--- src/rtl/filt_decim_fifo.sv ---
// Boxcar decimator for the 8-bit IIR filter output. Decimated samples go into a
// first-word-fall-through FIFO that is drained over valid/ready, with a sticky overflow flag.
module filt_decim_fifo #(
  parameter int DECIM_LOG2 = 2,
  parameter int DEPTH_LOG2 = 4
) (
  input  logic                  clk,
  input  logic                  rst,
  input  logic                  en,
  input  logic [7:0]            din,
  output logic [7:0]            dout,
  output logic                  dout_valid,
  input  logic                  dout_ready,
  output logic [DEPTH_LOG2:0]   count,
  output logic                  ovf,
  input  logic                  clr_ovf
);

  localparam int AW    = 8 + DECIM_LOG2;
  localparam int PW    = (DECIM_LOG2 > 0) ? DECIM_LOG2 : 1;
  localparam int CW    = DEPTH_LOG2 + 1;
  localparam int DEPTH = 1 << DEPTH_LOG2;
  localparam logic [PW-1:0] LAST_PHASE = PW'((1 << DECIM_LOG2) - 1);
  localparam logic [CW-1:0] FULL_COUNT = CW'(DEPTH);

  logic signed [AW-1:0]   r_acc;
  logic [PW-1:0]          r_phase;
  logic [7:0]             r_mem [DEPTH];
  logic [DEPTH_LOG2-1:0]  r_wr_ptr;
  logic [DEPTH_LOG2-1:0]  r_rd_ptr;
  logic [CW-1:0]          r_count;
  logic                   r_valid;
  logic                   r_ovf;

  logic signed [AW-1:0]   w_sum;
  logic [7:0]             w_result;
  logic                   w_block_end;
  logic                   w_push;
  logic                   w_pop;
  logic                   w_full;
  logic                   w_write;
  logic                   w_drop;
  logic [CW-1:0]          w_count_next;

  // With DECIM_LOG2=0 the phase stays at 0, so every enabled sample ends a block.
  always_comb begin
    w_sum        = r_acc + AW'($signed(din));
    w_result     = 8'(w_sum >>> DECIM_LOG2);
    w_block_end  = (r_phase == LAST_PHASE);
    w_push       = en & w_block_end;
    w_pop        = r_valid & dout_ready;
    w_full       = (r_count == FULL_COUNT);
    w_write      = w_push & (~w_full | w_pop);
    w_drop       = w_push & w_full & ~w_pop;
    w_count_next = r_count;
    case ({w_write, w_pop})
      2'b10:   w_count_next = r_count + 1'b1;
      2'b01:   w_count_next = r_count - 1'b1;
      default: w_count_next = r_count;
    endcase
  end

  always_ff @(posedge clk) begin
    if (rst) begin
      r_acc   <= '0;
      r_phase <= '0;
    end else if (en) begin
      if (w_block_end) begin
        r_acc   <= '0;
        r_phase <= '0;
      end else begin
        r_acc   <= w_sum;
        r_phase <= r_phase + 1'b1;
      end
    end
  end

  always_ff @(posedge clk) begin
    if (rst) begin
      r_wr_ptr <= '0;
      r_rd_ptr <= '0;
      r_count  <= '0;
      r_valid  <= 1'b0;
    end else begin
      if (w_write) r_wr_ptr <= r_wr_ptr + 1'b1;
      if (w_pop)   r_rd_ptr <= r_rd_ptr + 1'b1;
      r_count <= w_count_next;
      r_valid <= (w_count_next != '0);
    end
  end

  always_ff @(posedge clk) begin
    if (w_write) r_mem[r_wr_ptr] <= w_result;
  end

  // A dropped push on the same edge as clr_ovf leaves the flag set.
  always_ff @(posedge clk) begin
    if (rst)          r_ovf <= 1'b0;
    else if (w_drop)  r_ovf <= 1'b1;
    else if (clr_ovf) r_ovf <= 1'b0;
  end

  always_comb begin
    dout       = r_valid ? r_mem[r_rd_ptr] : '0;
    dout_valid = r_valid;
    count      = r_count;
    ovf        = r_ovf;
  end

endmodule

--- config.mk ---
export PLATFORM = ihp-sg13g2
export DESIGN_NAME = filt_decim_fifo
export DESIGN_NICKNAME = d
export VERILOG_FILES = /design/src/rtl/filt_decim_fifo.sv
export SDC_FILE = /design/constraint.sdc
export NUM_CORES = 1
export LEC_CHECK = 0
export BUFFER_PORTS_ARGS = -buffer_cell sg13g2_buf_2
export CAP_MARGIN = 10
export CELL_PAD_IN_SITES_DETAIL_PLACEMENT = 1
export CELL_PAD_IN_SITES_GLOBAL_PLACEMENT = 1
export CORE_MARGIN = 17
export CORE_UTILIZATION = 56
export DETAILED_ROUTE_END_ITERATION = 10
export MAX_ROUTING_LAYER = Metal4
export PLACE_DENSITY = 0.94
export SLEW_MARGIN = 20
export SYNTH_ARGS = -nofsm -noshare
export SYNTH_HDL_FRONTEND = slang
export SYNTH_SLANG_ARGS = --single-unit
--- constraint.sdc ---
create_clock -name clk -period 3.5 [get_ports clk]
set_clock_uncertainty 0.2 [all_clocks]
set_input_delay 0.35 -clock clk [delete_from_list [all_inputs] [get_ports clk]]
set_output_delay 0.35 -clock clk [all_outputs]
set_load 0.1 [all_outputs]
==> results of run 1 <==
[Yosys cell counts (10+ instances only)]
cell type,count
a21oi_1,27
and2_1,17
buf_1,62
buf_2,29
dfrbpq_1,159
inv_1,10
mux2_1,81
mux4_1,40
nand2_1,54
nand2b_1,11
nand3_1,46
nand4_1,19
nor2_1,83
nor3_1,10
o21ai_1,54
or2_1,14
or4_1,20
xnor2_1,13
xor2_1,10
[worst paths after layout]
path / startpoint / to / slack (ns) / cells past startpoint
setup / recovery: flip-flop / dout[7] / 1.02 / 5
hold / removal: en / r_phase[0]$_SDFFE_PP0P_ / 0.02 / 3
setup reg to reg: r_acc[1]$_SDFFE_PP0P_ / r_mem[12][3]$_DFFE_PP_ / 1.15 / 10
hold reg to reg: r_mem[13][5]$_DFFE_PP_ / r_mem[13][5]$_DFFE_PP_ / 0.09 / 2
[timing repair]
item                      CTS  global route
hold endpoints to repair    1             0
setup buffers               0             0
hold buffers                1             0
resized for setup           0             0
[metrics by stage]
| step | std cells | power [mW] |
|---|---|---|
| 6_report | 1021 | 5.29 |
| 2_1_floorplan | 979 | 3.17 |
| 3_3_place_gp | 970 | 3.29 |
| 4_1_cts | 1021 | 5.29 |
| 3_5_place_dp | 970 | 3.31 |
| 5_1_grt | 1021 | 5.45 |
[per-layer routing]
| layer | GRT usage | vias up | wire length [µm] |
|---|---|---|---|
| Metal1 | - | 3293 | - |
| Metal2 | 0.319 | 3272 | 19000 |
| Metal3 | 0.147 | 268 | 12900 |
| Metal4 | 0.00812 | 0 | 2120 |
| Metal5 | - | - | 0 |
[area by class of cell]
type                       count  area share
timing repair buffer          93      0.0400
inverter                      10     0.00297
clock buffer                  49      0.0820
sequential                   159       0.425
clock inverter                 1    0.000297
multi-input combinational    550       0.387
tie                          159      0.0629
[cell families (layout without fill, tap and decap cells)]
family	count (synthesis)	in the layout	synth area share
AOI/OAI and AO/OA	100	100	0.0612
xor gates and xnor gates	23	23	0.0211
buffers and inverters	111	153	0.0604
DFF	159	159	0.491
muxes	121	121	0.189
other	1	159	0.000458
and+or+nand+nor	306	306	0.177
[registers in the layout (all words and copies together) (netlist names), named ones only]
register	cells
r_mem	128
r_acc	10
count	5
r_rd_ptr	4
r_wr_ptr	4
r_phase	2
dout_valid	1
ovf	1
[worst register-to-register path: cells and delay by family (launching register included)]
kind            cells  stage delay [ns]
buf+inv             3             0.58
flops               1             0.22
simple gates        5             0.77
compound gates      2             0.45
[power by group]
group          switching [mW]  total [mW]  internal, mW
sequential             0.0574        2.63          2.58
clock                   0.627        1.98          1.36
combinational           0.441       0.674         0.233
total                    1.13        5.29          4.17
==> results.md, run 1 <==
- Vias per cell: around 6.7
- Area contributors post-synth: dfrbpq_1 49%, mux4_1 9.6%, mux2_1 9.3%
- DR pass1 iterations: 4
- Dominant synthesized flop cell: dfrbpq_1
- Starting Density: 0.569
- Layout fillers: 1656
- Port bufs: 27
- Post-Syn Area: 15900 µm²
- DP HPWL: 22600 µm
- CP Class: reg2out
- Initial antenna violation count: 0
- Dpl ws: roughly 1.0 ns
- Layout Area Growth over Synthesis: 15.7%
- Buf/Inv on CP: 2
- Total Wirelength: 34000 µm
- Synth area leader: dfrbpq_1
- Static Leakage: 602 nW
- Gate Count Post-Synth: 821
- Status: finished with violations
- Layout cell share with drive strength beyond 1: 0.0842
- Final setup violation count: 0
- Final period utilization: 0.709
- Max Slew Vio Count: 0
- Antenna Nets Post-Route: 0
- Die footprint: 40900 µm²
- Avg Inst Size Synth: 19.3 µm²
- Hold slack: 0.0237 ns
- Post-synthesis sequential area ratio: 0.491
- Ports: 28
- Synth cell types: 35
- Max-slew headroom: 0.696
- Via Count: just under 7000
- CTS tree: built
- Peak supply drop: 2990 µV
- Crit path capture type: output pin
- Die Ht: 202 µm
- Max-Cap Viols: 0
- H-tree Lvls: 5
- RSZ-0062 raised after global routing: false
- Cell repeated most along the worst path: mux4_1
- Minimum clock period: 2.48 ns
- Area fraction of the dominant cell type after synthesis: 0.491
- DIE WIDTH: 202 µm
- Multi-input logic area: 7100 µm²
- First-pass GRT wire length: roughly 53000 µm
- Register area: 7790 µm²
- Finished Core Util: 0.658
- Tapcells: 0
- Final Cell Area: 18300 µm²
- Slowest CP cell: buf_1
- CP Cell Sequence: buf_1 -> mux4_1 -> mux4_1 -> and2_1 -> buf_2
- Synth Warn #: 1
- Antenna diodes: 0
- NumNets Final: between 1000 and 1500
- Hold Path Class: in2reg
- Violated checks: max-fanout violations
- Max Root-Sink Buffers: 3
- CP peak stage delay: 0.39 ns
- TritonCTS Buffers: 49
- Core footprint: roughly 28000 µm²
- Pins over their fanout limit: 1
- Worst-margin pin slew: 0.762 ns
- Clock Sinks: 159
- Pin count of the biggest net entering global routing: 17
- Clk root buf: buf_8
- Yosys reg bits: 159
- Most frequent cells in the layout: 159 x dfrbpq_1, 159 x tiehi, 83 x nor2_1
- Worst path required time: 2.95 ns
- Final worst setup slack: 1.02 ns
- Worst-Skew Late Latency: about 0.38 ns
- Fmax achieved: 403 MHz
- Startpoint types: flip-flop
- DP Area: ~17000 µm²
- Fin. Hold Viols: 0
- Drt initial violations: 465
- Pwr Density: a little under 300 nW/µm²
- Vias in the first global route: 7044
- WL per Instance: 33.3 µm
- # rows: 44
- Final RePlAce weighted congestion: 0.614
- Worst-path fanout max: 8
- Arr. time, crit path: 1.93 ns
- GRT Overall Usage: 0.157
- Total grt overflow: 0
- Clk slew on worst S/H paths: 0.03 ns
- Setup TNS: 0 ns
- Remaining DRCs: 0
- Top delay family on crit path: buffers and inverters
No activity file was read; power rests on OpenSTA's default activity.
==> run 2: changes to the inputs <==
--- a/config.mk
+++ b/config.mk
@@ -5,15 +5,16 @@
 export SDC_FILE = /design/constraint.sdc
 export NUM_CORES = 1
 export LEC_CHECK = 0
+export ABC_AREA = 1
 export BUFFER_PORTS_ARGS = -buffer_cell sg13g2_buf_2
 export CAP_MARGIN = 10
 export CELL_PAD_IN_SITES_DETAIL_PLACEMENT = 1
 export CELL_PAD_IN_SITES_GLOBAL_PLACEMENT = 1
 export CORE_MARGIN = 17
-export CORE_UTILIZATION = 56
+export CORE_UTILIZATION = 44
 export DETAILED_ROUTE_END_ITERATION = 10
 export MAX_ROUTING_LAYER = Metal4
-export PLACE_DENSITY = 0.94
+export PLACE_DENSITY = 0.83
 export SLEW_MARGIN = 20
 export SYNTH_ARGS = -nofsm -noshare
 export SYNTH_HDL_FRONTEND = slang
==> constraint.sdc (replaced) <==
create_clock -name clk -period 2.1 [get_ports clk]
set_clock_uncertainty 0.2 [all_clocks]
set_input_delay 0.21 -clock clk [delete_from_list [all_inputs] [get_ports clk]]
set_output_delay 0.21 -clock clk [all_outputs]
set_load 0.1 [all_outputs]
==> run 2 against run 1 <==
Non-clock buffer count is 58 higher. Largest cell class unchanged. Worst hold slack improved by 0.041 ns. Final cell count is 19% higher. Cell area about the same. Register-to-register slack got worse by 1.0 ns. Global-route usage decreased by 3.3 points. Critical path depth increased by 4. Via count rose by 0.19%. Highest routed layer unchanged. Critical endpoint unchanged. The flow still finishes with violations (max-fanout violations). Synthesized cell count grew 11%. Clock power grew 66%.
==> results.md, run 2 <==
- Status: finished with violations
- Violated checks: max-fanout violations
- Remaining DRCs: 0
- Area contributors post-synth: dfrbpq_1 54%, a21oi_1 8.8%, nor2_1 6.6%
- Pin count of the biggest net entering global routing: 17
- Crit path capture type: output pin
- Finished Core Util: 0.575
- Tapcells: 0
- R2r endpoint: r_mem[9][7]$_DFFE_PP_
- Most flop-heavy register: r_mem
- Most common cell in the netlist: dfrbpq_1
- DR pass1 iterations: 5
- Hold slack: 0.0648 ns
- Static Leakage: 836 nW
- Peak supply drop: 9420 µV
- Final RePlAce weighted congestion: 0.613
- Worst-Skew Late Latency: around 0.37 ns
- CP Class: reg2out
- Die Ht: 214 µm
- Dominant synthesized flop cell: dfrbpq_1
- NumNets Final: 1231
- DP HPWL: 21600 µm
- Yosys reg bits: 159
- DRT Metal2 WL: 17300 µm
- Max-Cap Viols: 0
- WL per Instance: 24.9 µm
- Startpoint types: flip-flop
- Fin cells: 1217
- Vias in the first global route: 7257
- Metal4 WL post-DR: just under 800 µm
- Most common cell after layout, fill and taps aside: tiehi
- Via Count: between 6000 and 7000
- Total Wirelength: 30300 µm
- Arr. time, crit path: around 1.6 ns
- Antenna diodes: 0
- TritonCTS Buffers: 49
- Final period utilization: 0.950
- Minimum clock period: 1.99 ns
- DIE WIDTH: 214 µm
- Final worst setup slack: around 0.11 ns
- Hold path endpoint: r_acc[0]$_SDFFE_PP0P_
- RSZ-0062 raised after global routing: true
- Max reg flops: approximately 130
- Register area: 7790 µm²
- Max Slew Vio Count: 0
- Hold Crit Depth: 4
- Dpl ws: 0.0131 ns
- Worst-path fanout max: 6
- Core footprint: around 32000 µm²
- Gate Count Post-Synth: between 900 and 1000
- H-tree Lvls: 5
- Drt initial violations: 250
- Post-Syn Area: ~14000 µm²
- Multi-input logic area: approximately 5700 µm²
- Final Cell Area: between 15000 and 20000 µm²
- Port bufs: 27
- Starting Density: 0.448
- Layout Area Growth over Synthesis: 28.2%
- Setup TNS: 0 ns
- Layout cell share with drive strength beyond 1: 0.133
- Hold Crit Start: din[0]
- Reg2Reg Setup Slack: 0.12 ns
- Synth area leader: dfrbpq_1
- Max-slew headroom: 0.802
- Most frequent cells in the layout: 159 x tiehi, 157 x dfrbpq_1, 131 x a21oi_1
- Fin. Hold Viols: 0
- GRT Overall Usage: 0.124
- Clock Sinks: 159
- Placed insts: 1140
- Reg-to-reg startpoint: dout_valid$_SDFF_PP0_
- Synth cell types: 28
- CTS tree: built
- Layout fillers: 2140
- Fmax achieved: 501 MHz
- Worst-margin pin slew: between 0.4 and 0.5 ns
- WL Metal3: 12200 µm
- Die footprint: 45900 µm²
- First-pass GRT wire length: 48100 µm
- Vias per cell: around 5.6
- Avg Inst Size Synth: 15.7 µm²
- Post-synthesis sequential area ratio: 0.545
- Worst path required time: 1.69 ns
- Pwr Density: 490 nW/µm²
- Hold Path Class: in2reg
- Area fraction of the dominant cell type after synthesis: 0.545
- Max Root-Sink Buffers: 3
- Pins over their fanout limit: 1
- Synth Warn #: 1
- Clk slew on worst S/H paths: 0.03 ns
- Antenna Nets Post-Route: 0
- Total grt overflow: 0
- DP Area: 16400 µm²
- Ports: 28
- Initial antenna violation count: 0
- Final setup violation count: 0
- Clk root buf: buf_8
- Post-synth top cells: 159 x dfrbpq_1, 138 x a21oi_1, 130 x nor2_1, 82 x nand3_1, 70 x nand2b_1
- Tot Pwr: between 8 and 9 mW
- Worst Reg-to-Reg Cells: 10
- # rows: 47
[run 2: cell types whose count changed in the layout (fill, tap and decap cells not counted), sizes merged, moves of 16 or more]
cell,previous run,this run
or4,20,0
a21oi,30,138
nor2,85,146
mux4,40,0
mux2,81,16
inv,11,67
nand2b,11,70
nand3,46,82
nand4,19,1
nand2,54,70
buf,141,195
[run 2: area by class of cell]
class | instances | share of cell area
inverters | 66 | 0.0198
flip-flops and latches | 159 | 0.425
repair buffers | 151 | 0.0959
tie cells | 159 | 0.0630
clock inverters | 1 | 0.000297
clock buffers | 49 | 0.0821
multi-input cells | 632 | 0.314
[run 2: cells by family (layout without fill, tap and decap cells)]
| group | after synthesis | after routing | share of synthesized area |
|---|---|---|---|
| other | 1 | 159 | 0.000508 |
| multiplexers | 16 | 16 | 0.0203 |
| AO/OA/AOI/OAI | 206 | 206 | 0.132 |
| flip-flops | 159 | 159 | 0.545 |
| buffers and inverters | 121 | 267 | 0.0557 |
| XOR/XNOR | 14 | 14 | 0.0142 |
| AND/OR/NAND/NOR | 396 | 396 | 0.232 |
[run 2: what timing repair did]
| action | in CTS | in global routing |
|---|---|---|
| pin swaps | 1 | 9 |
| setup endpoints to repair | 8 | 34 |
| resized for setup | 18 | 22 |
| setup buffers | 0 | 24 |
| endpoints found under the hold margin | 10 | 0 |
| hold buffers | 5 | 0 |
[run 2: where the power goes]
part | total, mW | switching [mW] | internal (mW)
Sequential | 4.30 | 0.0643 | 4.24
Combinational | 1.40 | 0.889 | 0.512
Clock | 3.28 | 1.02 | 2.26
[run 2: layer usage]
layer,GRT usage,part of all wire,vias up
Metal5,-,0,-
Metal4,0.00154,0.026,0
Metal3,0.133,0.40,136
Metal2,0.235,0.57,3134
Metal1,-,-,3576
[run 2: worst max-delay path by stage]
stage	from	endpoint	slack [ns]	depth (start not counted)
global placement	din[0]	r_mem[9][7]$_DFFE_PP_	0.09	20
detailed placement	din[0]	r_mem[9][7]$_DFFE_PP_	0.01	20
global route	r_acc[0]$_SDFFE_PP0P_	r_mem[5][0]$_DFFE_PP_	-0.05	12
CTS	flip-flop	dout[5]	0.0002	9
floorplan	flip-flop	dout[1]	0.001	8
finish	flip-flop	dout[7]	0.11	9
[run 2: worst max-delay path, stage by stage, from the launching register on]
cell and delay, ns:
dfrbpq_2 0.23, buf_2 0.11, buf_1 0.15, buf_2 0.14, a21oi_1 0.08, o21ai_1 0.06, nand3_1 0.13, nand3_1 0.08
a21oi_2 0.10, buf_16 0.12
==> run 3: changes to the inputs <==
--- a/config.mk
+++ b/config.mk
@@ -10,6 +10,7 @@
 export CAP_MARGIN = 10
 export CELL_PAD_IN_SITES_DETAIL_PLACEMENT = 1
 export CELL_PAD_IN_SITES_GLOBAL_PLACEMENT = 1
+export CORE_ASPECT_RATIO = 1.5
 export CORE_MARGIN = 17
 export CORE_UTILIZATION = 44
 export DETAILED_ROUTE_END_ITERATION = 10
==> run 3 against run 2 <==
The flow still finishes with violations (max-fanout violations). Die area increased by 0.55%. Global-route usage increased by 0.46 points. Clock power about the same. Fmax decreased by 4.0%. First-iteration DRC count increased by 58%. Wire length increased by 6.3%. Largest power group unchanged. Highest routed layer unchanged.
==> results.md, run 3 (same netlist as run 2, synthesis figures left out) <==
- Worst Reg-to-Reg Cells: 19
- Hold path endpoint: r_rd_ptr[0]$_SDFFE_PP0P_
- Max-Cap Viols: 0
- Final RePlAce weighted congestion: 0.586
- Pwr Density: 496 nW/µm²
- # rows: 57
- Fmax achieved: 481 MHz
- DP HPWL: 22500 µm
- TritonCTS Buffers: 49
- Most common cell after layout, fill and taps aside: tiehi
- Top delay family on crit path: buffers and inverters
- H-tree Lvls: 5
- Hold Crit Start: dout_ready
- Stages on worst setup path: 10
- Core footprint: approximately 32000 µm²
- Fin. Hold Viols: 0
- Die footprint: about 46000 µm²
- Vias in the first global route: between 7000 and 8000
- Max-slew headroom: 0.846
- Antenna Nets Post-Route: 0
- Starting Density: 0.452
- Max Slew Vio Count: 0
- Initial antenna violation count: 0
- Hold Crit Depth: 5
- Die Ht: 255 µm
- Worst-path fanout max: 7
- Violated checks: max-fanout violations
- Clk slew on worst S/H paths: roughly 0.02 ns
- Reg2Reg Setup Slack: about 0.16 ns
- Cell repeated most along the worst path: buf_2
- Crit path capture type: output pin
- Pin count of the biggest net entering global routing: 17
- Vias per cell: 5.86
- Final setup violation count: 0
- CP Cell Sequence: inv_2 -> buf_4 -> buf_2 -> nand2_1 -> nand3_1 -> and2_1 -> a22oi_1 -> a221oi_1 -> buf_2 -> buf_16
- Most flop-heavy register: r_mem
- CP peak stage delay: roughly 0.21 ns
- GRT Overall Usage: 0.129
- CP Class: reg2out
- Buf/Inv on CP: 5
- Drt initial violations: slightly below 400
- Worst path required time: 1.69 ns
- Antenna diodes: 0
- Most frequent cells in the layout: 159 x tiehi, 157 x dfrbpq_1, 130 x a21oi_1
- Slowest CP cell: dfrbpq_2
- DRT Metal2 WL: around 19000 µm
- Port bufs: 27
- Arr. time, crit path: 1.67 ns
- WL Metal3: 11500 µm
- Total Wirelength: approximately 32000 µm
- Final Cell Area: 18200 µm²
- First-pass GRT wire length: 49200 µm
- Static Leakage: 827 nW
- Clk root buf: buf_8
- CTS tree: built
- Worst-margin pin slew: between 0.3 and 0.4 ns
- Final period utilization: 0.989
- Peak supply drop: 6380 µV
- Status: finished with violations
- Total grt overflow: 0
- Hold Path Class: in2reg
- Max reg flops: 128
- Max Root-Sink Buffers: 3
- Minimum clock period: 2.08 ns
- Startpoint types: flip-flop
- Tapcells: 0
- R2r endpoint: r_mem[10][7]$_DFFE_PP_
- Remaining DRCs: 0
- DP Area: ~16000 µm²
- Via Count: approximately 7000
- NumNets Final: 1212
- Layout cell share with drive strength beyond 1: 0.141
- Clock Sinks: between 150 and 200
- Worst-Skew Late Latency: 0.38 ns
- Metal4 WL post-DR: ~1600 µm
- Reg-to-reg startpoint: r_acc[1]$_SDFFE_PP0P_
- Ports: 28
- WL per Instance: 26.9 µm
- DIE WIDTH: roughly 180 µm
- DR pass1 iterations: 5
- Layout Area Growth over Synthesis: 27.0%
- Pins over their fanout limit: 1
- Finished Core Util: 0.574
## run 3: cell count changes in the layout (fill, tap and decap cells not counted), moves of 2 or more
cell | before | now
buf_8 | 43 | 38
buf_1 | 76 | 52
dlygate4sd3_1 | 4 | 6
buf_2 | 42 | 48
buf_4 | 10 | 13
## run 3: timing repair
item / 4_1_cts / 5_1_grt
pin swaps: 2 / 11
resized for setup: 27 / 23
setup buffers: 1 / 9
cloned: 0 / 0
endpoints found under the setup margin: 9 / 81
endpoints found under the hold margin: 19 / 0
hold buffers: 6 / 0
## run 3: cell type report
cell class                 instances  area (µm²)
tie                              159        1150
clock buffer                      49        1500
fill                            2138       13500
sequential                       159        7790
clock inverter                     1        5.44
timing repair buffer             132        1580
inverter                          66         365
multi-input combinational        632        5760
## run 3: per-layer routing
| metal | global-route usage | share of wire |
|---|---|---|
| Metal2 | 0.264 | 0.59 |
| Metal3 | 0.119 | 0.36 |
| Metal4 | 0.00611 | 0.051 |
| Metal5 | - | 0 |
## run 3: worst max path at each step
| stage | to | slack (ns) |
|---|---|---|
| global placement | r_mem[8][5]$_DFFE_PP_ | 0.15 |
| detailed placement | r_mem[7][7]$_DFFE_PP_ | 0.07 |
| global route | dout[1] | -0.06 |
| CTS | r_mem[0][2]$_DFFE_PP_ | 0.04 |
| finish | dout[1] | 0.02 |
| floorplan | dout[1] | 0.001 |
## run 3: where the power goes
group          total [mW]  internal (mW)  switching (mW)
logic                1.40          0.482           0.918
clock network        3.29           2.26            1.04
registers            4.31           4.24          0.0735
total                9.00           6.98            2.03
## run 3: worst register-to-register path, stage by stage (launching register included)
cell and delay (ns):
dfrbpq_1 0.23, nor2_2 0.07, o21ai_1 0.14, nand2_1 0.10, nand2_2 0.05, nand2_2 0.06, nand2_2 0.05, nand2_2 0.06
nand2_2 0.04, nand2_2 0.05, nand2_2 0.04, nand2_2 0.05, nand2_2 0.05, nand2_2 0.08, nand3_1 0.07, nand2_1 0.06
nand2_1 0.05, nand2_2 0.11, buf_1 0.12, mux2_1 0.14
## run 3: per-stage QoR
| step | instances | worst slack (ns) | setup TNS (ns) | hold slack, ns | power [mW] |
|---|---|---|---|---|---|
| after floorplan | 1071 | 0.000953 | 0 | 0.0566 | 5.12 |
| after CTS | 1189 | 0.0410 | 0 | 0.0123 | 8.97 |
| after global placement | 1132 | 0.150 | 0 | 0.0727 | 5.64 |
| after global routing | 1198 | -0.0641 | -0.242 | 0.0122 | 9.28 |
| after detailed placement | 1132 | 0.0657 | 0 | 0.0855 | 5.66 |
| final | 1198 | 0.0226 | 0 | 0.0383 | 9.00 |
